## src/rtl/uart_pkg.sv

```systemverilog
// Shared types, constants and helpers for the buffered UART.
package uart_pkg;

    localparam int MIN_DIV = 4;

    typedef enum logic [2:0] {
        IDLE   = 3'd0,
        START  = 3'd1,
        DATA   = 3'd2,
        PARITY = 3'd3,
        STOP   = 3'd4
    } uart_state_t;

    typedef enum logic [1:0] {
        PAR_NONE = 2'd0,
        PAR_EVEN = 2'd1,
        PAR_ODD  = 2'd2
    } par_mode_t;

    // Parity bit to transmit / expect; data is zero-extended so narrow frames work.
    // Mode 3 behaves like PAR_NONE.
    function automatic logic par_bit(input logic [7:0] data, input logic [1:0] mode);
        case (mode)
            PAR_EVEN: return ^data;
            PAR_ODD:  return ~^data;
            default:  return 1'b0;
        endcase
    endfunction

    function automatic logic par_enabled(input logic [1:0] mode);
        return (mode == PAR_EVEN) || (mode == PAR_ODD);
    endfunction

endpackage

```

## src/rtl/sync_fifo.sv

```systemverilog
// Single-clock first-word-fall-through FIFO. A push into a full FIFO is
// accepted when a pop happens in the same cycle.
module sync_fifo #(
    parameter int WIDTH = 8,
    parameter int DEPTH = 16
) (
    input  logic             clk,
    input  logic             rst,
    input  logic             push,
    input  logic             pop,
    input  logic [WIDTH-1:0] din,
    output logic [WIDTH-1:0] dout,
    output logic             full,
    output logic             empty
);

    localparam int AW = $clog2(DEPTH);

    logic [WIDTH-1:0] mem [DEPTH];
    logic [AW:0]      wr_ptr;
    logic [AW:0]      rd_ptr;
    logic             do_push;
    logic             do_pop;

    assign empty   = (wr_ptr == rd_ptr);
    assign full    = (wr_ptr[AW] != rd_ptr[AW]) && (wr_ptr[AW-1:0] == rd_ptr[AW-1:0]);
    assign do_pop  = pop && !empty;
    assign do_push = push && (!full || do_pop);
    assign dout    = mem[rd_ptr[AW-1:0]];

    // Pointer update; one extra wrap bit distinguishes full from empty.
    always_ff @(posedge clk or posedge rst) begin
        if (rst) begin
            wr_ptr <= '0;
            rd_ptr <= '0;
        end else begin
            if (do_push) wr_ptr <= wr_ptr + 1'b1;
            if (do_pop)  rd_ptr <= rd_ptr + 1'b1;
        end
    end

    // Storage write; contents need no reset since empty masks them.
    always_ff @(posedge clk) begin
        if (do_push) mem[wr_ptr[AW-1:0]] <= din;
    end

endmodule

```

## src/rtl/uart_fifo.sv

```systemverilog
// Buffered UART: TX/RX FIFOs, runtime divisor, optional parity, per-byte
// parity/framing flags and a sticky RX overrun indication.
//
// state  | meaning
// IDLE   | line idle, timer held at 0
// START  | start bit (RX: confirm at half bit)
// DATA   | DATA_BITS data bits, LSB first
// PARITY | parity bit, only when parity is enabled
// STOP   | stop bit (RX: sampled mid-bit then back to IDLE)
module uart_fifo
    import uart_pkg::*;
#(
    parameter int DATA_BITS  = 8,
    parameter int FIFO_DEPTH = 16,
    parameter int DIV_WIDTH  = 16
) (
    input  logic                 clk,
    input  logic                 rst,
    input  logic                 rx,
    output logic                 tx,
    input  logic [DIV_WIDTH-1:0] div,
    input  logic [1:0]           par_mode,
    input  logic [DATA_BITS-1:0] tx_data,
    input  logic                 wr,
    output logic                 tx_ready,
    output logic                 tx_idle,
    output logic [DATA_BITS-1:0] rx_data,
    output logic                 rx_perr,
    output logic                 rx_ferr,
    output logic                 rx_valid,
    input  logic                 rd,
    output logic                 overrun,
    input  logic                 clr_ovr
);

    localparam logic [3:0]           LAST_BIT = 4'(DATA_BITS - 1);
    localparam logic [DIV_WIDTH-1:0] DIV_MIN  = DIV_WIDTH'(MIN_DIV);
    localparam logic [DIV_WIDTH-1:0] ONE      = DIV_WIDTH'(1);

    logic [DIV_WIDTH-1:0] div_eff;
    assign div_eff = (div < DIV_MIN) ? DIV_MIN : div;

    // ---------------- TX ----------------
    uart_state_t          tx_state, tx_state_n;
    logic                 tx_push, tx_pop, tx_full, tx_empty, tx_load, tx_full_evt, tx_q;
    logic [DATA_BITS-1:0] tx_head, tx_shift, tx_byte;
    logic [DIV_WIDTH-1:0] tx_div_l, tx_timer;
    logic [1:0]           tx_par_l;
    logic [3:0]           tx_bits;

    // A pop in the same cycle frees a slot, so a write to a full FIFO still lands.
    assign tx_ready    = ~tx_full | tx_pop;
    assign tx_push     = wr & tx_ready;
    assign tx_pop      = tx_load;
    assign tx_full_evt = (tx_timer == tx_div_l - ONE);
    assign tx_idle     = tx_empty && (tx_state == IDLE);
    assign tx          = tx_q;

    sync_fifo #(.WIDTH(DATA_BITS), .DEPTH(FIFO_DEPTH)) u_tx_fifo (
        .clk   (clk),
        .rst   (rst),
        .push  (tx_push),
        .pop   (tx_pop),
        .din   (tx_data),
        .dout  (tx_head),
        .full  (tx_full),
        .empty (tx_empty)
    );

    // TX state register.
    always_ff @(posedge clk or posedge rst) begin
        if (rst) tx_state <= IDLE;
        else     tx_state <= tx_state_n;
    end

    // TX next state; tx_load pops the FIFO and starts a frame.
    always_comb begin
        tx_state_n = tx_state;
        tx_load    = 1'b0;
        case (tx_state)
            IDLE: begin
                if (!tx_empty) begin
                    tx_load    = 1'b1;
                    tx_state_n = START;
                end
            end
            START:  if (tx_full_evt) tx_state_n = DATA;
            DATA: begin
                if (tx_full_evt && tx_bits == LAST_BIT)
                    tx_state_n = par_enabled(tx_par_l) ? PARITY : STOP;
            end
            PARITY: if (tx_full_evt) tx_state_n = STOP;
            STOP: begin
                if (tx_full_evt) begin
                    if (!tx_empty) begin
                        tx_load    = 1'b1;
                        tx_state_n = START;
                    end else begin
                        tx_state_n = IDLE;
                    end
                end
            end
            default: tx_state_n = IDLE;
        endcase
    end

    // TX datapath: bit timer, shift register and registered line driver.
    always_ff @(posedge clk or posedge rst) begin
        if (rst) begin
            tx_timer <= '0;
            tx_div_l <= DIV_MIN;
            tx_par_l <= 2'd0;
            tx_shift <= '0;
            tx_byte  <= '0;
            tx_bits  <= '0;
            tx_q     <= 1'b1;
        end else begin
            if (tx_state == IDLE || tx_full_evt) tx_timer <= '0;
            else                                 tx_timer <= tx_timer + ONE;
            if (tx_load) begin
                tx_div_l <= div_eff;
                tx_par_l <= par_mode;
                tx_shift <= tx_head;
                tx_byte  <= tx_head;
                tx_bits  <= '0;
            end else if (tx_state == DATA && tx_full_evt) begin
                tx_shift <= tx_shift >> 1;
                tx_bits  <= tx_bits + 4'd1;
            end
            case (tx_state)
                START:   tx_q <= 1'b0;
                DATA:    tx_q <= tx_shift[0];
                PARITY:  tx_q <= par_bit(8'(tx_byte), tx_par_l);
                default: tx_q <= 1'b1;
            endcase
        end
    end

    // ---------------- RX ----------------
    uart_state_t          rx_state, rx_state_n;
    logic                 rx_s1, rx_s2, rx_filt;
    logic [3:0]           rx_samp;
    logic [DIV_WIDTH-1:0] rx_div_l, rx_timer;
    logic [1:0]           rx_par_l;
    logic [DATA_BITS-1:0] rx_shift;
    logic [3:0]           rx_bits;
    logic                 rx_perr_q, rx_begin, rx_restart, rx_push;
    logic                 rx_full_evt, rx_half_evt, rx_full, rx_empty;
    logic [DATA_BITS+1:0] rx_din, rx_dout;

    assign rx_full_evt = (rx_timer == rx_div_l - ONE);
    assign rx_half_evt = (rx_timer == (rx_div_l >> 1) - ONE);
    assign rx_din      = {rx_shift, rx_perr_q, ~rx_filt};

    sync_fifo #(.WIDTH(DATA_BITS + 2), .DEPTH(FIFO_DEPTH)) u_rx_fifo (
        .clk   (clk),
        .rst   (rst),
        .push  (rx_push),
        .pop   (rd),
        .din   (rx_din),
        .dout  (rx_dout),
        .full  (rx_full),
        .empty (rx_empty)
    );

    assign rx_valid = ~rx_empty;
    assign {rx_data, rx_perr, rx_ferr} = rx_empty ? '0 : rx_dout;

    // Synchroniser plus 4-sample glitch filter; the filter only moves on unanimity.
    always_ff @(posedge clk or posedge rst) begin
        if (rst) begin
            rx_s1   <= 1'b1;
            rx_s2   <= 1'b1;
            rx_samp <= 4'hF;
            rx_filt <= 1'b1;
        end else begin
            rx_s1   <= rx;
            rx_s2   <= rx_s1;
            rx_samp <= {rx_samp[2:0], rx_s2};
            if (rx_samp == 4'hF)      rx_filt <= 1'b1;
            else if (rx_samp == 4'h0) rx_filt <= 1'b0;
        end
    end

    // RX state register.
    always_ff @(posedge clk or posedge rst) begin
        if (rst) rx_state <= IDLE;
        else     rx_state <= rx_state_n;
    end

    // RX next state; the timer restarts at mid-start so later full events land mid-bit.
    always_comb begin
        rx_state_n = rx_state;
        rx_begin   = 1'b0;
        rx_restart = 1'b0;
        rx_push    = 1'b0;
        case (rx_state)
            IDLE: begin
                if (!rx_filt) begin
                    rx_begin   = 1'b1;
                    rx_state_n = START;
                end
            end
            START: begin
                if (rx_half_evt) begin
                    if (!rx_filt) begin
                        rx_restart = 1'b1;
                        rx_state_n = DATA;
                    end else begin
                        rx_state_n = IDLE;
                    end
                end
            end
            DATA: begin
                if (rx_full_evt && rx_bits == LAST_BIT)
                    rx_state_n = par_enabled(rx_par_l) ? PARITY : STOP;
            end
            PARITY: if (rx_full_evt) rx_state_n = STOP;
            STOP: begin
                if (rx_full_evt) begin
                    rx_push    = 1'b1;
                    rx_state_n = IDLE;
                end
            end
            default: rx_state_n = IDLE;
        endcase
    end

    // RX datapath: bit timer, deserialiser, parity check and sticky overrun.
    always_ff @(posedge clk or posedge rst) begin
        if (rst) begin
            rx_timer  <= '0;
            rx_div_l  <= DIV_MIN;
            rx_par_l  <= 2'd0;
            rx_shift  <= '0;
            rx_bits   <= '0;
            rx_perr_q <= 1'b0;
            overrun   <= 1'b0;
        end else begin
            if (rx_state == IDLE || rx_restart || rx_full_evt) rx_timer <= '0;
            else                                               rx_timer <= rx_timer + ONE;
            if (rx_begin) begin
                rx_div_l  <= div_eff;
                rx_par_l  <= par_mode;
                rx_bits   <= '0;
                rx_perr_q <= 1'b0;
            end else if (rx_state == DATA && rx_full_evt) begin
                rx_shift <= {rx_filt, rx_shift[DATA_BITS-1:1]};
                rx_bits  <= rx_bits + 4'd1;
            end else if (rx_state == PARITY && rx_full_evt) begin
                rx_perr_q <= rx_filt ^ par_bit(8'(rx_shift), rx_par_l);
            end
            if (rx_push && rx_full && !rd) overrun <= 1'b1;
            else if (clr_ovr)              overrun <= 1'b0;
        end
    end

endmodule

```

## config.mk

```make
export PLATFORM = ihp-sg13g2
export DESIGN_NAME = uart_fifo
export DESIGN_NICKNAME = d
export VERILOG_FILES = /design/src/rtl/uart_pkg.sv /design/src/rtl/sync_fifo.sv /design/src/rtl/uart_fifo.sv
export SDC_FILE = /design/constraint.sdc
export NUM_CORES = 1
export LEC_CHECK = 0
export BUFFER_PORTS_ARGS = -buffer_cell sg13g2_buf_2
export CORE_ASPECT_RATIO = 1.25
export CORE_MARGIN = 20
export CORE_UTILIZATION = 60
export DETAILED_ROUTE_END_ITERATION = 10
export PLACE_DENSITY = 0.92
export SLEW_MARGIN = 20
export SYNTH_ARGS = -nofsm -noshare
export SYNTH_HDL_FRONTEND = slang
export SYNTH_SLANG_ARGS = --single-unit
```

## constraint.sdc

```tcl
create_clock -name clk -period 5.1 [get_ports clk]
set_input_delay 0.255 -clock clk [delete_from_list [all_inputs] [get_ports clk]]
set_output_delay 0.255 -clock clk [all_outputs]
set_load 0.05 [all_outputs]
```

## ihp-sg13g2_excerpts/config.mk

```make
# Excerpt of ihp-sg13g2/config.mk
# A value set with ?= is a default, which the design's own settings replace.
export DONT_USE_CELLS += \
sg13g2_lgcp_1 \
sg13g2_sighold \
sg13g2_slgcp_1 \
sg13g2_dfrbp_2
export IO_PLACER_V ?= Metal2
export IO_PLACER_H ?= Metal3
export CORE_MARGIN ?= 17.5
export PLACE_DENSITY ?= 0.65
export MIN_ROUTING_LAYER    ?= Metal2
export MAX_ROUTING_LAYER    ?= Metal5
```

## ihp-sg13g2_excerpts/tech.lef

```lef
# Excerpt of ihp-sg13g2/lef/sg13g2_tech.lef
LAYER Metal1
  TYPE ROUTING ;
  DIRECTION HORIZONTAL ;
  PITCH 0.42 ;
  WIDTH 0.16 ;
END Metal1
LAYER Metal2
  TYPE ROUTING ;
  DIRECTION VERTICAL ;
  PITCH 0.48 ;
  WIDTH 0.20 ;
END Metal2
LAYER Metal3
  TYPE ROUTING ;
  DIRECTION HORIZONTAL ;
  PITCH 0.42 ;
  WIDTH 0.20 ;
END Metal3
LAYER Metal4
  TYPE ROUTING ;
  DIRECTION VERTICAL ;
  PITCH 0.48 ;
  WIDTH 0.20 ;
END Metal4
LAYER Metal5
  TYPE ROUTING ;
  DIRECTION HORIZONTAL ;
  PITCH 0.42 ;
  WIDTH 0.20 ;
END Metal5
# Excerpt of ihp-sg13g2/lef/sg13g2_stdcell.lef
SITE CoreSite
  CLASS CORE ;
  SIZE 0.48 BY 3.78 ;
END CoreSite
```

## ihp-sg13g2_excerpts/setRC.tcl

```tcl
# Excerpt of ihp-sg13g2/setRC.tcl
# Resistance in kohm and capacitance in pF, per um of wire. Final timing uses extracted values instead.
set_layer_rc -layer Metal2 -resistance 2.53519E-03 -capacitance 1.69121E-04
set_layer_rc -layer Metal3 -resistance 1.54329E-03 -capacitance 1.82832E-04
set_layer_rc -layer Metal4 -resistance 6.31424E-04 -capacitance 1.66454E-04
set_layer_rc -layer Metal5 -resistance 6.84051E-04 -capacitance 8.57431E-05
set_wire_rc -signal -resistance 2.07259E-03 -capacitance 1.73072E-04
set_wire_rc -clock -resistance 2.48603E-03 -capacitance 1.44812E-04
```

## ihp-sg13g2_excerpts/cells.lib

```liberty
/* An excerpt, not the whole library; the values are those that the flow read. It holds, for a
   selection of cell families, the type with the most instances after synthesis of run 1. Some cells
   of the worst setup path after layout of run 1 are included. Delay tables are given for some arcs
   of that path. Where several tables fit an arc's edges, the slowest sets its delay; tables that
   set no delay on this path are left out. Everything else is left out. */
/* ihp-sg13g2/lib/sg13g2_stdcell_typ_1p20V_25C.lib */
library (sg13g2_stdcell_typ_1p20V_25C) {
  delay_model : table_lookup;
  capacitive_load_unit (1,pf);
  leakage_power_unit : "1pW";
  time_unit : "1ns";
  voltage_unit : "1V";
  input_threshold_pct_fall : 50;
  input_threshold_pct_rise : 50;
  nom_temperature : 25;
  nom_voltage : 1.2;
  output_threshold_pct_fall : 50;
  output_threshold_pct_rise : 50;
  slew_lower_threshold_pct_fall : 20;
  slew_lower_threshold_pct_rise : 20;
  slew_upper_threshold_pct_fall : 80;
  slew_upper_threshold_pct_rise : 80;
  operating_conditions (sg13g2_stdcell_typ_1p20V_25C) {
    process : 1;
    temperature : 25;
    voltage : 1.2;
  }
  lu_table_template (TIMING_DELAY_7x7ds1) {
    variable_1 : input_net_transition;
    variable_2 : total_output_net_capacitance;
  }
  cell (sg13g2_and2_1) {
    area : 9.072;
    pin (X) {
      direction : "output";
      function : "(A*B)";
      max_capacitance : 0.3;
      timing () {
        related_pin : "B";
        timing_sense : positive_unate;
        timing_type : combinational;
        cell_fall (TIMING_DELAY_7x7ds1) {
          index_1 ("0.0186, 0.0966, 0.174, 0.3294, 0.6408, 1.263, 2.5074");
          index_2 ("0.001, 0.0234, 0.039, 0.0648, 0.108, 0.18, 0.3");
          values ( \
            "0.0614448, 0.117965, 0.153018, 0.210706, 0.306659, 0.466508, 0.732921", \
            "0.0973659, 0.155017, 0.190214, 0.247848, 0.344, 0.503835, 0.770086", \
            "0.120862, 0.179861, 0.215178, 0.272913, 0.36892, 0.528953, 0.795142", \
            "0.154212, 0.216689, 0.252002, 0.309939, 0.406068, 0.566132, 0.832455", \
            "0.199945, 0.269128, 0.304506, 0.362277, 0.458214, 0.618285, 0.88465", \
            "0.256306, 0.336777, 0.373573, 0.431159, 0.526749, 0.68673, 0.952606", \
            "0.325908, 0.424188, 0.463893, 0.524454, 0.62005, 0.77953, 1.04597" \
          );
        }
      }
    }
    pin (A) {
      direction : "input";
      capacitance : 0.00254256;
      rise_capacitance : 0.00254437;
      fall_capacitance : 0.00254074;
    }
    pin (B) {
      direction : "input";
      capacitance : 0.00253612;
      rise_capacitance : 0.0025895;
      fall_capacitance : 0.00248274;
    }
  }
  cell (sg13g2_buf_1) {
    area : 7.2576;
    cell_leakage_power : 110.317;
    pin (X) {
      direction : "output";
      function : "A";
      max_capacitance : 0.3;
    }
    pin (A) {
      direction : "input";
      capacitance : 0.00226339;
      rise_capacitance : 0.00229273;
      fall_capacitance : 0.00223405;
    }
  }
  cell (sg13g2_buf_2) {
    area : 9.072;
    pin (X) {
      direction : "output";
      function : "A";
      max_capacitance : 0.6;
      timing () {
        related_pin : "A";
        timing_sense : positive_unate;
        timing_type : combinational;
        cell_fall (TIMING_DELAY_7x7ds1) {
          index_1 ("0.0186, 0.0966, 0.174, 0.3294, 0.6408, 1.263, 2.5074");
          index_2 ("0.001, 0.0468, 0.078, 0.1296, 0.216, 0.36, 0.6");
          values ( \
            "0.0610477, 0.122568, 0.157706, 0.215185, 0.311077, 0.470558, 0.736255", \
            "0.0973287, 0.160149, 0.195372, 0.252816, 0.348678, 0.508213, 0.773823", \
            "0.121182, 0.185907, 0.221283, 0.278717, 0.374545, 0.533945, 0.799671", \
            "0.154834, 0.224317, 0.259635, 0.317004, 0.4127, 0.572011, 0.837483", \
            "0.200369, 0.278554, 0.314848, 0.371552, 0.466412, 0.625818, 0.890958", \
            "0.25536, 0.348347, 0.386094, 0.442896, 0.537948, 0.696205, 0.961124", \
            "0.323575, 0.436744, 0.478766, 0.539276, 0.635419, 0.794093, 1.05872" \
          );
        }
      }
    }
    pin (A) {
      direction : "input";
      capacitance : 0.00261926;
      rise_capacitance : 0.002663;
      fall_capacitance : 0.00257552;
    }
  }
  cell (sg13g2_dfrbpq_1) {
    area : 48.9888;
    cell_leakage_power : 510.516;
    pin (Q) {
      direction : "output";
      function : "IQ";
      max_capacitance : 0.3;
    }
    pin (CLK) {
      direction : "input";
      capacitance : 0.00276968;
      rise_capacitance : 0.00296935;
      fall_capacitance : 0.00253673;
    }
    pin (D) {
      direction : "input";
      capacitance : 0.00141962;
      rise_capacitance : 0.00140953;
      fall_capacitance : 0.00142972;
    }
    pin (RESET_B) {
      direction : "input";
      capacitance : 0.00508666;
      rise_capacitance : 0.00509659;
      fall_capacitance : 0.00507838;
    }
    ff (IQ,IQN) {
      clear : "RESET_B'";
      clocked_on : "CLK";
      next_state : "D";
    }
  }
  cell (sg13g2_mux2_1) {
    area : 18.144;
    cell_leakage_power : 246.339;
    pin (X) {
      direction : "output";
      function : "(!S*A0)+(S*A1)";
      max_capacitance : 0.3;
    }
    pin (A0) {
      direction : "input";
      capacitance : 0.00278055;
      rise_capacitance : 0.00282301;
      fall_capacitance : 0.00273808;
    }
    pin (A1) {
      direction : "input";
      capacitance : 0.00288461;
      rise_capacitance : 0.0029269;
      fall_capacitance : 0.00284232;
    }
    pin (S) {
      direction : "input";
      capacitance : 0.00505031;
      rise_capacitance : 0.00509659;
      fall_capacitance : 0.00500403;
    }
  }
  cell (sg13g2_mux4_1) {
    area : 38.1024;
    pin (X) {
      direction : "output";
      function : "(A0*(!S0*!S1))+(A1*(S0*!S1))+(A2*(!S0*S1))+(A3*(S0*S1))";
      max_capacitance : 0.3;
      timing () {
        related_pin : "S0";
        timing_sense : negative_unate;
        timing_type : combinational;
        when : "(A2 * !A3 * S1)";
        cell_fall (TIMING_DELAY_7x7ds1) {
          index_1 ("0.0186, 0.0966, 0.174, 0.3294, 0.6408, 1.263, 2.5074");
          index_2 ("0.001, 0.0234, 0.039, 0.0648, 0.108, 0.18, 0.3");
          values ( \
            "0.194835, 0.275779, 0.316005, 0.376246, 0.473544, 0.633285, 0.898353", \
            "0.234428, 0.315231, 0.355565, 0.416041, 0.513167, 0.672991, 0.938279", \
            "0.259685, 0.3404, 0.380296, 0.440952, 0.538142, 0.697789, 0.963171", \
            "0.296848, 0.377372, 0.417106, 0.477745, 0.574825, 0.734406, 0.999884", \
            "0.352369, 0.433161, 0.472763, 0.533236, 0.630368, 0.789764, 1.05485", \
            "0.432988, 0.514317, 0.554269, 0.61458, 0.711835, 0.871289, 1.13639", \
            "0.545097, 0.628162, 0.66899, 0.729649, 0.827378, 0.987331, 1.25271" \
          );
        }
      }
    }
    pin (A0) {
      direction : "input";
      capacitance : 0.0027824;
      rise_capacitance : 0.00282588;
      fall_capacitance : 0.00273892;
    }
    pin (A1) {
      direction : "input";
      capacitance : 0.00275974;
      rise_capacitance : 0.00280055;
      fall_capacitance : 0.00271894;
    }
    pin (A2) {
      direction : "input";
      capacitance : 0.00278105;
      rise_capacitance : 0.0028228;
      fall_capacitance : 0.0027393;
    }
    pin (A3) {
      direction : "input";
      capacitance : 0.00284281;
      rise_capacitance : 0.00288339;
      fall_capacitance : 0.00280222;
    }
    pin (S0) {
      direction : "input";
      capacitance : 0.00824878;
      rise_capacitance : 0.00983066;
      fall_capacitance : 0.0066669;
    }
    pin (S1) {
      direction : "input";
      capacitance : 0.00501805;
      rise_capacitance : 0.0050733;
      fall_capacitance : 0.0049628;
    }
  }
}
```

## After elaboration in Yosys (flattened, before gate mapping)

Memory sizes are Yosys's and may differ from the RTL's.
Cells that the tools add are included.

| cells by class | value |
|---|---|
| reductions and logical operators | 42 |
| magnitude comparators | 1 |
| add/subtract/negate cells | 11 |
| bitwise gates (word level) | 7 |
| mux-type cells | 52 |
| eq/ne operators | 35 |

Operator list:

| cell | number |
|---|---|
| equality test 16 bit | 3 |
| 2-to-1 mux 16 bit | 3 |
| 2-to-1 mux 3 bit | 12 |
| adder 16 x 1 -> 16 bit, second input constant | 2 |
| subtractor 16 x 1 -> 16 bit, second input constant | 2 |
| one-hot mux 3 bit (5 select lines) | 2 |
| 2-to-1 mux 1 bit | 23 |
| != test 2 bit, second input constant | 11 |
| adder 5 x 1 -> 5 bit, second input constant | 4 |
| less-than comparator 16 x 3 -> 1 bit, second input constant | 1 |
| 2-to-1 mux 4 bit | 4 |
| 2-to-1 mux 8 bit | 2 |
| XNOR reduction 8 bit | 2 |
| parity 8 bit | 2 |
| subtractor 15 x 1 -> 16 bit, second input constant | 1 |
| logical AND 1 bit | 14 |
| equality test 3 x 2 -> 1 bit, second input constant | 4 |
| equality test 5 bit | 2 |
| 2-to-1 mux 10 bit | 1 |
| AND reduction 5 bit | 2 |
| nonzero test 2 bit | 5 |
| adder 4 x 1 -> 4 bit, second input constant | 2 |
| equality test 4 x 3 -> 1 bit, second input constant | 2 |
| equality test 4 bit | 2 |
| other kinds (18) | 40 |

| word-level totals | value |
|---|---|
| input bits | 32 |
| output and inout bits | 15 |
| memories | 2 |
| bits in writable memories | 288 |
| bits in registers | 136 |
| logic and storage cells | 174 |

Memories:

| memory | words | width | rd ports | clocked after memory_dff | wr ports | line | RTL |
|---|---|---|---|---|---|---|---|
| u_rx_fifo.mem | 16 | 10 | 1 | 0 | 1 | sync_fifo.sv:19 | `logic [WIDTH-1:0] mem [DEPTH];` |
| u_tx_fifo.mem | 16 | 8 | 1 | 0 | 1 | sync_fifo.sv:19 |  |

## Longest topological paths before layout

Gate-level depths: netlist of run 1.

| logic depth | value |
|---|---|
| depth after elaboration | 10 |
| gate-level depth with buffers | 15 |
| depth with buffers taken out | 8 |

## Hierarchy

Synthesis of run 1 repeated with hierarchy kept, for this count alone.

| second synthesis, totals | value |
|---|---|
| cell total of the unflattened synthesis | 2,500 |
| area total of the unflattened synthesis | 43,796.6 um^2 |

Modules (own cells, without submodules):

| module | instances | area an instance (um^2) | cells each | seq. area each (um^2) |
|---|---|---|---|---|
| sync_fifo (u_rx_fifo) | 1 | 16,367.4 | 874 | 8,328.1 |
| sync_fifo (u_tx_fifo) | 1 | 14,309.6 | 863 | 6,760.5 |
| uart_fifo | 1 | 13,119.6 | 763 | 5,682.7 |

## Worst setup path before layout of run 1

Ideal clock, no wire load.

| path | value |
|---|---|
| path type | register -> register |
| start point | reg rx_div_l[0] |
| end point | mem u_rx_fifo.mem[15][0] in the netlist's numbering |
| arrival | 1.795 ns |
| setup time | 0.118 ns |
| path slack | 3.188 ns |
| path buffers | 7 |
| cell stages (with the launch flop) | 16 |
| data required time | 4.982 ns |
| clock period less this slack | 1.912 ns |
| path through | dfrbpq_1 > buf_4 > or4_1 > buf_4 > or3_1 > buf_4 > nor2_1 > mux2_1 > and4_1 > and4_1 > buf_2 > buf_8 > nand4_1 > buf_4 > buf_16 > mux2_1 |

| between the ends | value |
|---|---|
| longest elaborated chain between the ends | 7 |

RTL lines:

| element | line | RTL |
|---|---|---|
| start, declared | uart_fifo.sv:143 | `logic [DIV_WIDTH-1:0] rx_div_l, rx_timer;` |
| start signal, assigned | uart_fifo.sv:243 | `rx_div_l <= div_eff;` |
| subtractor 16 x 1 -> 16 bit | uart_fifo.sv:151 | `assign rx_full_evt = (rx_timer == rx_div_l - ONE);` |
| equality test 16 bit | uart_fifo.sv:151 |  |
| 2-to-1 mux 1 bit | uart_fifo.sv:220 | `if (rx_full_evt) begin` |
| 2-to-1 mux 1 bit | uart_fifo.sv:197 | `case (rx_state)` |
| logical AND 1 bit | sync_fifo.sv:28 | `assign do_push = push && (!full \|\| do_pop);` |
| 2-to-1 mux 1 bit | sync_fifo.sv:44 | `if (do_push) mem[wr_ptr[AW-1:0]] <= din;` |
| 2-to-1 mux 1 bit (not written as such) | sync_fifo.sv:44 |  |
| end, declared | sync_fifo.sv:19 |  |

Every way passes these cells.

## Final worst setup path of run 1

| path | value |
|---|---|
| start point | reg u_rx_fifo.rd_ptr[0] |
| end point | out rx_data[2] |

| between the ends | value |
|---|---|
| longest elaborated chain between the ends | 2 |
| elaborated cells on any way between the ends | 3 |
| classes of those cells | 1 x eq/ne; 1 x mux; 1 x memory |

RTL lines:

| element | line | RTL |
|---|---|---|
| start, declared | sync_fifo.sv:21 | `logic [AW:0] rd_ptr;` |
| start signal, assigned | sync_fifo.sv:38 | `if (do_pop) rd_ptr <= rd_ptr + 1'b1;` |
| memory (16 x 10 bit) / equality test 5 bit (equally long branches) | n/a |  |
| 2-to-1 mux 10 bit * | uart_fifo.sv:167 | `assign {rx_data, rx_perr, rx_ferr} = rx_empty ? '0 : rx_dout;` |
| end, declared | uart_fifo.sv:27 | `output logic [DATA_BITS-1:0] rx_data,` |

Every way passes the cells marked *; elsewhere a longest branch is shown, timed or not.

## The excerpt's cells in the synthesized netlist of run 1

Cells by type:

| library cell | number | area (um^2) |
|---|---|---|
| dfrbpq_1 | 424 | 20,771.3 |
| mux2_1 | 362 | 6,568.1 |
| buf_1 | 125 | 907.2 |
| mux4_1 | 90 | 3,429.2 |
| buf_2 | 36 | 326.6 |
| and2_1 | 23 | 208.7 |
| other types (32) | 674 | 7,447.8 |
| total | 1,734 | 39,658.9 |

## Cell delays on the worst setup path of the routed design of run 1

Loads are pin plus wire capacitance. Wire resistance can move a delay away from a plain table lookup.

| start of the path | value |
|---|---|
| path type | register -> output |
| clock arrival at the launching flip-flop | 0.2846 ns |

Arcs:

| library cell | pins | edge in and out | wire delay to the input (ns) | input slew (ns) | fanout | output load (pF) | cell delay (ns) | output arrival (ns) |
|---|---|---|---|---|---|---|---|---|
| dfrbpq_1 | CLK->Q | rise->rise | 0.0000 | 0.0240 | 7 | 0.0459 | 0.2863 | 0.5709 |
| buf_1 | A->X | rise->rise | 0.0005 | 0.1908 | 8 | 0.0953 | 0.3717 | 0.9432 |
| buf_1 | A->X | rise->rise | 0.0048 | 0.3907 | 7 | 0.0833 | 0.3770 | 1.3250 |
| buf_1 | A->X | rise->rise | 0.0004 | 0.3425 | 6 | 0.0832 | 0.3692 | 1.6946 |
| mux4_1 | S0->X | rise->fall | 0.0018 | 0.3418 | 1 | 0.0101 | 0.3318 | 2.0282 |
| mux4_1 | A0->X | fall->fall | 0.0002 | 0.0642 | 1 | 0.0144 | 0.2262 | 2.2546 |
| and2_1 | B->X | fall->fall | 0.0003 | 0.0807 | 1 | 0.0046 | 0.0992 | 2.3541 |
| buf_2 | A->X | fall->fall | 0.0000 | 0.0281 | 1 | 0.0539 | 0.1345 | 2.4886 |

| end of the path | value |
|---|---|
| arrival | 2.4896 ns |
| data required time | 4.8450 ns |
| path slack | 2.3554 ns |

==> results.py, run 1 <==
metrics = {
    "clock_tree": {
        "cts_buffers": 62,
        "cts-hold-fix-buffers": 0,
        "cts_buffer_depth": 3,
        "clock-sinks": 424,
        "clockRootBuffer": "buf_16",
        "cts_setup_buffers": 0,
        "cts_max_level": 3,
        "postCtsResizedCells": 0,
        "clkLatencyLatePin_ns": 0.28,
        "tritoncts": "built",
        "clkTransAtPathRegs_ns": 0.02,
    },
    "worst_setup_path": {
        "arrival_ns": 2.49,
        "cp-end-kind": "output pin",
        "critPathMostFrequentCell": "buf_1",
        "criticalPathCategory": "register to output pin",
        "critPathMaxFanout": 8,
        "cp_slowest_cell": "buf_1",
        "slowest_delay_ns": 0.38,
        "worstPathCellList": "buf_1 -> buf_1 -> buf_1 -> mux4_1 -> mux4_1 -> and2_1 -> buf_2",
        "required_ns": 4.85,
        "rrSetupSlack_ns": 2.39,
        "cp-start-kind": "register",
        "reg2regPathDepth": 12,
    },
    "global_routing": {
        "grt_first_pass_wirelength_um": 102900,
        "grt_overflow_total": 0,
        "grt_use_total_pct": 9.668,
        "grt_max_degree": 9,
        "antenna_found_initial": 0,
        "grt_pass1_vias": 14250,
    },
    "drt": {
        "first_pass_iters": 5,
        "wl_per_cell_um": 32.02,
        "drt-vias-per-instance": 6.736,
        "wl_um": 65740,
        "drc": 0,
        "wl_metal3_um": 23830,
        "first_iter_violations": 825,
        "wl_metal4_um": 2757,
        "route.vias.total": 13830,
        "drtAntennaViolNets": 0,
        "metal2Wirelength_um": 39140,
    },
    "yosys": {
        "postSynthAreaPerCell_um2": 22.87,
        "syn-instance-count": 1734,
        "synthTopCellsByArea": "dfrbpq_1 (52%), mux2_1 (17%), mux4_1 (8.6%)",
        "yosysSeqAreaShare_pct": 52.37,
        "syn_area_um2": 39660,
        "ys_top_cells_by_count": "dfrbpq_1 (424), mux2_1 (362), buf_1 (125)",
        "synth_top_area_share_pct": 52.37,
        "yosysMostFrequentCell": "dfrbpq_1",
        "synthFlopType": "dfrbpq_1",
        "synth_seq_cells": 424,
        "synth_top_area_cell": "dfrbpq_1",
        "ys_warn_count": 1,
        "yosys.cell_types.count": 38,
    },
    "die": {
        "pin_count": 47,
        "die_x_um": 270.0,
        "fp.coreArea_um2": 65050,
        "die_area_um2": 88400,
        "tap_cells": 0,
        "initial_utilization_pct": 60.97,
        "dieHeight_um": 327.4,
        "rows": 75,
    },
    "pwr": {
        "combPwrFrac_pct": 12.4,
        "p_per_area_nw_per_um2": 220.1,
        "seqPwrFrac_pct": 58.6,
        "p_sw_share_pct": 18.51,
        "p_sw_mw": 1.790,
        "p_int_mw": 7.878,
        "clkPwrFrac_pct": 29.0,
        "ir_worst_vdd_v": 0.003104,
        "leakagePower_nw": 1662,
    },
    "cells_and_area": {
        "nets": 2084,
        "nFillCells": 2614,
        "drive_gt1_share_pct": 6.430,
        "diodes": 0,
        "area_delta_synth_final_pct": 10.78,
    },
    "timing": {
        "whs_ns": 0.09442,
        "final_max_slew_viol_count": 0,
        "finalCritPeriodShare_pct": 53.82,
        "setup-violations-final": 0,
        "drv_fanout": 0,
        "skew_ns": 0.009658,
        "tightest_slew_ns": 0.6384,
        "relSlewSlack_pct": 74.54,
        "fin_setup_tns_ns": 0,
        "worst_slack_ns": 2.355,
        "timing.final.crit_period_ns": 2.745,
        "rsz0062_at_grt": "false",
        "hold_violations": 0,
        "fmax_mhz": 364.3,
    },
    "place": {
        "dp_hpwl_um": 48180,
        "place.gp.congestion": 0.4813,
        "place_ws_ns": 2.453,
        "portBuffers": 46,
    },
    "flow_run": {
        "cap_violations": 0,
    },
    "worst_hold_path": {
        "min_path_type": "input port to register",
        "hold_path_depth": 2,
    },
    "run_status": {
        "status": "finished, final reports clean",
    },
}
## registers in the layout, summed over array words and instances, names as in the netlist, 16 cells and up
name and count:
rx_div_l 16, rx_timer 16, tx_div_l 16, tx_timer 16, u_rx_fifo.mem 160, u_tx_fifo.mem 128
## power groups by stage
stage               clock network, mW  registers (mW)  logic, mW
floorplan                           0            5.52       1.13
global placement                    0            5.66       1.11
detailed placement                  0            5.70       1.15
CTS                              2.81            5.67       1.18
global route                     2.93            5.72       1.29
finish                           2.81            5.67       1.19
## final cells by class
| cell class | instances | area [um2] | area share [%] |
|---|---|---|---|
| multi-input cells | 1064 | 16550 | 37.67 |
| clock buffers | 65 | 2948 | 6.711 |
| inverters | 27 | 147.0 | 0.3345 |
| tie cells | 288 | 2090 | 4.758 |
| flip-flops and latches | 424 | 20770 | 47.28 |
| repair buffers | 185 | 1426 | 3.246 |
## cells in the final DEF (no fill, tap or decap)
master	netlist	layout
dfrbpq_1	424	424
mux2_1	362	362
tiehi	1	288
buf_1	125	139
mux4_1	90	90
buf_16	1	65
xnor2_1	63	63
nor2_1	62	62
xor2_1	52	52
nand3_1	48	48
nand2_1	47	47
buf_2	36	46
o21ai_1	35	35
a21oi_1	34	34
nand4_1	33	33
nor3_1	32	32
nand2b_1	30	30
inv_1	27	27
and2_1	23	23
nor2b_1	23	23
nor4_1	18	18
and4_1	14	14
nand3b_1	13	13
a21o_1	13	13
or2_1	12	12
and3_1	11	11
or3_1	9	9
or4_1	8	8
a21oi_2	8	8
a22oi_1	7	7
nor4_2	7	7
a221oi_1	4	4
nor3_2	2	2
nor2_2	2	2
nand2b_2	1	1
nor2b_2	1	1
## path summary, 6_finish.rpt
| path | startpoint | to |
|---|---|---|
| min in group asynchronous | rst | tx_shift[0]$_DFFE_PP0P_ |
| max reg2reg | rx_div_l[1]$_DFFE_PP0P_ | u_rx_fifo.mem[1][5]$_DFFE_PP_ |
| min reg2reg | rx_s1$_DFF_PP1_ | rx_s2$_DFF_PP1_ |
| min | rx | rx_s1$_DFF_PP1_ |
| max in group asynchronous | rst | tx_div_l[15]$_DFFE_PP0P_ |
| max | u_rx_fifo.rd_ptr[0]$_DFFE_PP0P_ | rx_data[2] |
## per-layer routing
layer / part of all wire, % / track usage, %
Metal5: 0.017 / 0
Metal4: 4.2 / 0.4420
Metal3: 36 / 12.39
Metal2: 60 / 27.51
## through the flow
stage | total power, mW | std cells | util, % | area [um2]
2_1_floorplan | 6.651 | 2021 | - | 41740
4_1_cts | 9.663 | 2053 | 67.54 | 43930
6_report | 9.670 | 2053 | 67.54 | 43930
3_5_place_dp | 6.857 | 1988 | 63.01 | 40990
3_3_place_gp | 6.767 | 1988 | 63.01 | 40990
5_1_grt | 9.933 | 2053 | 67.54 | 43930
## worst max-delay path, delay by kind of cell (launching register included)
kind / cells / cell delay, ns
AND/OR/NAND/NOR: 1 / 0.10
buffers and inverters: 4 / 1.25
flip-flops: 1 / 0.29
multiplexers: 2 / 0.56
## cell families (layout without fill, tap and decap cells)
family,after synthesis,count (layout),synth area share (%)
mux,452,452,25.21
flops,424,424,52.37
simple gates,396,396,9.690
buf+inv,245,277,5.874
xor+xnor,115,115,4.209
compound gates,101,101,2.625
other cells,1,288,0.01830
(Power assumes the default switching activity.)
==> run 2, diff against run 1 <==
==> constraint.sdc (replaced) <==
create_clock -name clk -period 2.6 [get_ports clk]
set_input_delay 0.13 -clock clk [delete_from_list [all_inputs] [get_ports clk]]
set_output_delay 0.13 -clock clk [all_outputs]
set_load 0.05 [all_outputs]
==> run 2 against run 1 <==
Sequential cell count did not move. Critical endpoint is now u_tx_fifo.mem[12][5]$_DFFE_PP_. Highest routed layer unchanged. Critical path depth rose by 2. Non-clock buffer count rose by 24. Clock skew fell by 0.0028 ns. Global-route usage fell by 0.094 points. Cell area rose by 0.60%. Setup slack got worse by 2.2 ns. Via count fell by 0.19%. Largest power group unchanged. Largest cell class unchanged. Total power rose by 96%. Clock power rose by 95%. Register-to-register slack got worse by 2.2 ns. Utilization rose by 0.40 points.
==> results.py, run 2 (synthesized netlist as in run 1, its figures left out) <==
metrics = {
    "worst_setup_path": {
        "critical-path-top-delay-family": "simple AND/OR/NAND/NOR gates",
        "critPathMaxFanout": 8,
        "cp-end-kind": "register",
        "rr_endpoint": "u_tx_fifo.mem[12][5]$_DFFE_PP_",
        "criticalPathCategory": "register to register",
        "rrSetupSlack_ns": 0.19,
        "worstPathCellList": "or2_1 -> nor3_2 -> and3_1 -> mux2_1 -> nor4_2 -> nand4_1 -> buf_1 -> a21o_1 -> mux2_1",
        "arrival_ns": 2.57,
        "critPathMostFrequentCell": "mux2_1",
        "cp-start-kind": "register",
        "reg2regPathDepth": 9,
        "worstReg2RegStart": "tx_div_l[0]$_DFFE_PP0P_",
        "cp_slowest_cell": "nand4_1",
        "required_ns": 2.76,
        "cp_num_buf_inv": 1,
        "slowest_delay_ns": 0.45,
    },
    "clock_tree": {
        "cts_buffers": 62,
        "cts_max_level": 3,
        "clock-sinks": 424,
        "clkLatencyLatePin_ns": 0.28,
        "tritoncts": "built",
        "cts_buffer_depth": 3,
        "clkTransAtPathRegs_ns": 0.02,
        "clockRootBuffer": "buf_16",
    },
    "timing": {
        "tightest_slew_ns": 0.5630,
        "hold_violations": 0,
        "drv_fanout": 0,
        "timing.final.crit_period_ns": 2.413,
        "setup-violations-final": 0,
        "fin_setup_tns_ns": 0,
        "final_max_slew_viol_count": 0,
        "fmax_mhz": 414.4,
        "finalCritPeriodShare_pct": 92.80,
        "relSlewSlack_pct": 77.55,
        "rsz0062_at_grt": "false",
        "skew_ns": 0.006875,
    },
    "pwr": {
        "p_sw_share_pct": 18.57,
        "clkPwrFrac_pct": 28.9,
        "combPwrFrac_pct": 12.4,
        "leakagePower_nw": 1658,
        "ir_worst_vdd_v": 0.01073,
        "p_sw_mw": 3.526,
        "p_per_area_nw_per_um2": 429.6,
        "seqPwrFrac_pct": 58.7,
        "p_int_mw": 15.46,
    },
    "die": {
        "tap_cells": 0,
        "rows": 75,
        "die_area_um2": 88400,
        "fp.coreArea_um2": 65050,
        "die_x_um": 270.0,
        "pin_count": 47,
        "dieHeight_um": 327.4,
        "initial_utilization_pct": 60.97,
    },
    "cells_and_area": {
        "diodes": 0,
        "drive_gt1_share_pct": 7.126,
        "area_delta_synth_final_pct": 11.44,
        "design_area_um2": 44200,
        "mostFrequentLayoutCell": "dfrbpq_1",
        "largest_reg_flops": 160,
        "final_cell_mix": "dfrbpq_1 (424), mux2_1 (362), tiehi (288), buf_1 (147), mux4_1 (90)",
        "nets": 2108,
    },
    "place": {
        "place.gp.congestion": 0.4725,
        "place_area_um2": 41180,
        "dp_hpwl_um": 48340,
        "portBuffers": 46,
    },
    "global_routing": {
        "antenna_found_initial": 0,
        "grt_pass1_vias": 14180,
        "grt_use_total_pct": 9.574,
        "grt_first_pass_wirelength_um": 101900,
        "grt_overflow_total": 0,
        "grt_max_degree": 9,
    },
    "drt": {
        "drt-vias-per-instance": 6.646,
        "first_iter_violations": 899,
        "drtAntennaViolNets": 0,
        "route.vias.total": 13800,
        "first_pass_iters": 5,
        "wl_per_cell_um": 31.31,
        "wl_um": 65040,
        "drc": 0,
    },
    "worst_hold_path": {
        "hold-path-endpoint": "rx_div_l[4]$_DFFE_PP0P_",
        "hp-start": "div[4]",
        "min_path_type": "input port to register",
        "hold_path_depth": 3,
    },
    "run_status": {
        "status": "finished, final reports clean",
    },
    "flow_run": {
        "cap_violations": 0,
    },
}
## run 2: changes by cell type in the layout (fill, tap and decap cells not counted)
cell | previous run | this run
nor4_2 | 7 | 8
inv_2 | 0 | 1
dlygate4sd3_1 | 0 | 3
buf_4 | 0 | 4
nor4_1 | 18 | 17
buf_2 | 46 | 55
nor2_1 | 62 | 61
nor2_2 | 2 | 3
inv_1 | 27 | 26
buf_1 | 139 | 147
## run 2: worst max path at each step
| stage | cells past startpoint | to | startpoint | slack, ns |
|---|---|---|---|---|
| global placement | 11 | u_rx_fifo.mem[3][5]$_DFFE_PP_ | rx_div_l[1]$_DFFE_PP0P_ | 0.24 |
| detailed placement | 11 | u_rx_fifo.mem[3][6]$_DFFE_PP_ | rx_div_l[1]$_DFFE_PP0P_ | 0.20 |
| CTS | 11 | u_rx_fifo.mem[3][3]$_DFFE_PP_ | rx_div_l[1]$_DFFE_PP0P_ | 0.19 |
| floorplan | 15 | u_rx_fifo.mem[15][0]$_DFFE_PP_ | rx_div_l[0]$_DFFE_PP0P_ | 0.69 |
| global route | 9 | u_tx_fifo.mem[2][2]$_DFFE_PP_ | tx_div_l[0]$_DFFE_PP0P_ | 0.005 |
| finish | 9 | u_tx_fifo.mem[12][5]$_DFFE_PP_ | tx_div_l[0]$_DFFE_PP0P_ | 0.19 |
## run 2: power by group through the flow
stage               clock [mW]  sequential, mW  combinational, mW
floorplan                    0            10.8               2.22
global placement             0            11.1               2.16
detailed placement           0            11.2               2.28
CTS                       5.51            11.1               2.32
global route              5.74            11.2               2.55
finish                    5.49            11.1               2.35
## run 2: worst min-delay path: cells and delay by family
kind                   cells  cell delay, ns
AO/OA/AOI/OAI              1            0.04
buffers and inverters      1            0.08
AND/OR/NAND/NOR            1            0.04
## run 2: per-stage QoR
stage / instances / power (mW) / util [%] / hold WS (ns) / worst slack [ns]
floorplan: 2021 / 13.03 / - / 0.1808 / 0.6876
global placement: 2009 / 13.27 / 63.31 / 0.1888 / 0.2385
detailed placement: 2009 / 13.47 / 63.31 / 0.1873 / 0.2032
CTS: 2077 / 18.97 / 67.92 / 0.01124 / 0.1851
global route: 2077 / 19.53 / 67.95 / 0.01858 / 0.004516
finish: 2077 / 18.99 / 67.95 / 0.05737 / 0.1871
## run 2: what timing repair did
item | in CTS | in global routing
gates resized for setup | 0 | 3
endpoints found under the setup margin | 0 | 17
endpoints found under the hold margin | 3 | 0
setup buffers | 0 | 0
hold buffers | 3 | 0
## run 2: layout make-up
| class | count | area (um2) |
|---|---|---|
| fillers | 2562 | 20850 |
| inverters | 27 | 148.8 |
| repair buffers | 209 | 1673 |
| tie cells | 288 | 2090 |
| clock buffers | 65 | 2948 |
| multi-input cells | 1064 | 16570 |
| flip-flops and latches | 424 | 20770 |
## run 2: routing by layer
layer	wire length, um	vias to the layer above	track usage, %
Metal5	60	-	0
Metal4	2751	7	0.4566
Metal3	23510	394	12.28
Metal2	38710	6423	27.22
Metal1	-	6979	-
==> run 3, diff against run 2 <==
--- a/config.mk
+++ b/config.mk
@@ -5,7 +5,7 @@
 export SDC_FILE = /design/constraint.sdc
 export NUM_CORES = 1
 export LEC_CHECK = 0
-export BUFFER_PORTS_ARGS = -buffer_cell sg13g2_buf_2
+export BUFFER_PORTS_ARGS = -buffer_cell sg13g2_buf_4
 export CORE_ASPECT_RATIO = 1.25
 export CORE_MARGIN = 20
 export CORE_UTILIZATION = 60
@@ -15,3 +15,4 @@
 export SYNTH_ARGS = -nofsm -noshare
 export SYNTH_HDL_FRONTEND = slang
 export SYNTH_SLANG_ARGS = --single-unit
+export TNS_END_PERCENT = 30
==> run 3 against run 2 <==
Clock power barely moved. Combinational power barely moved. Utilization up 0.43 points. Worst hold slack worse by 0.0077 ns. Die area unchanged. Fmax fell by 1.8%. Sequential cell count stayed put. Non-clock buffer count did not move. Clock-buffer cell count unchanged. Critical path depth unchanged. Global-route usage grew 0.12 points.
==> results.py, run 3 (synthesized netlist as in run 1, its figures left out) <==
metrics = {
    "pwr": {
        "leakagePower_nw": 1644,
        "p_per_area_nw_per_um2": 426.7,
        "ir_worst_vdd_v": 0.008018,
    },
    "drt": {
        "drt-vias-per-instance": 6.714,
        "wl_um": 65810,
        "drtAntennaViolNets": 0,
        "route.vias.total": 13940,
        "drc": 0,
        "first_pass_iters": 5,
        "first_iter_violations": 856,
        "wl_per_cell_um": 31.68,
    },
    "global_routing": {
        "grt_util_metal4_pct": 0.2089,
        "grt_first_pass_wirelength_um": 103400,
        "grt-busiest-layer": "Metal2",
        "grt.metal3_usage_pct": 12.70,
        "grt_overflow_total": 0,
        "grt_use_total_pct": 9.694,
        "grt_max_degree": 9,
        "antenna_found_initial": 0,
        "grt_pass1_vias": 14450,
        "use_metal2_pct": 27.47,
    },
    "clock_tree": {
        "clock-sinks": 424,
        "clkTransAtPathRegs_ns": 0.03,
        "tritoncts": "built",
        "clockRootBuffer": "buf_16",
        "cts_buffer_depth": 3,
        "cts_max_level": 3,
        "cts_setup_buffers": 0,
        "cts_buffers": 62,
        "clkLatencyLatePin_ns": 0.28,
    },
    "worst_setup_path": {
        "cp-start-kind": "register",
        "critPathMaxFanout": 8,
        "arrival_ns": 2.61,
        "cp-end-kind": "register",
        "criticalPathCategory": "register to register",
        "required_ns": 2.76,
        "reg2regPathDepth": 9,
    },
    "timing": {
        "skew_ns": 0.01108,
        "whs_ns": 0.04970,
        "setup-violations-final": 0,
        "final_max_slew_viol_count": 0,
        "hold_violations": 0,
        "rsz0062_at_grt": "false",
        "drv_fanout": 0,
        "worst_slack_ns": 0.1430,
        "fmax_mhz": 407.0,
        "relSlewSlack_pct": 78.65,
        "finalCritPeriodShare_pct": 94.50,
        "fin_setup_tns_ns": 0,
        "tightest_slew_ns": 0.5352,
        "timing.final.crit_period_ns": 2.457,
    },
    "die": {
        "fp.coreArea_um2": 65050,
        "die_x_um": 270.0,
        "initial_utilization_pct": 60.97,
        "die_area_um2": 88400,
        "rows": 75,
        "tap_cells": 0,
        "pin_count": 47,
        "dieHeight_um": 327.4,
    },
    "cells_and_area": {
        "drive_gt1_share_pct": 6.981,
        "area_delta_synth_final_pct": 12.14,
        "nFillCells": 2545,
        "mostFrequentLayoutCell": "dfrbpq_1",
        "design_area_um2": 44470,
        "final_cell_mix": "dfrbpq_1 (424), mux2_1 (362), tiehi (288), buf_1 (149), mux4_1 (90)",
        "largest_reg_flops": 160,
        "nets": 2108,
        "diodes": 0,
    },
    "worst_hold_path": {
        "hold_path_depth": 3,
        "min_path_type": "input port to register",
    },
    "place": {
        "place.gp.congestion": 0.4876,
        "dp_hpwl_um": 49050,
        "place_area_um2": 41490,
        "place_ws_ns": 0.2085,
        "portBuffers": 46,
    },
    "run_status": {
        "status": "finished, final reports clean",
    },
    "flow_run": {
        "cap_violations": 0,
    },
}
run 3: layer usage:
layer   wire (um)  part of all wire (%)
Metal4       2256                   3.4
Metal3      24320                    37
Metal5          0                     0
Metal2      39230                    60
run 3: critical path, stage by stage (launching register included):
cell and delay (ns):
dfrbpq_1 0.20, or2_1 0.17, nor3_2 0.18, and3_1 0.17, mux2_1 0.19, nor4_2 0.24, nand4_1 0.47, buf_1 0.20
a21o_1 0.30, mux2_1 0.20
run 3: area by class of cell:
class / count / area [um2] / share of cell area (%)
Sequential cell: 424 / 20770 / 46.70
Clock buffer: 65 / 2948 / 6.629
Tie cell: 288 / 2090 / 4.700
Inverter: 27 / 148.8 / 0.3345
Timing Repair Buffer: 209 / 1965 / 4.418
Multi-Input combinational cell: 1064 / 16550 / 37.21
run 3: final timing paths:
path	startpoint	end	slack [ns]
max reg2reg	tx_div_l[0]$_DFFE_PP0P_	u_tx_fifo.mem[14][0]$_DFFE_PP_	0.14
max in group asynchronous	rst	rx_div_l[11]$_DFFE_PP0P_	1.57
min	div[12]	rx_div_l[12]$_DFFE_PP0P_	0.05
min reg2reg	rx_s1$_DFF_PP1_	rx_s2$_DFF_PP1_	0.20
min in group asynchronous	rst	u_tx_fifo.rd_ptr[1]$_DFFE_PP0P_	0.11
max	tx_div_l[0]$_DFFE_PP0P_	u_tx_fifo.mem[14][0]$_DFFE_PP_	0.14
run 3: repair_timing:
| action | 4_1_cts | 5_1_grt |
|---|---|---|
| hold endpoints to repair | 2 | 0 |
| hold buffers | 2 | 0 |
| gates resized for setup | 0 | 0 |
run 3: power by group:
group | internal [mW] | total [mW] | switching [mW]
combinational | 1.33 | 2.35 | 1.02
sequential | 10.5 | 11.1 | 0.616
clock | 3.63 | 5.51 | 1.87
total | 15.5 | 19.0 | 3.51
run 3: per-stage QoR:
stage	cells	total power, mW	utilization (%)
final	2077	18.98	68.37
after global routing	2077	19.49	68.37
after CTS	2077	18.97	68.37
after global placement	2010	13.28	63.79
after floorplan	2021	13.03	-
after detailed placement	2010	13.47	63.79
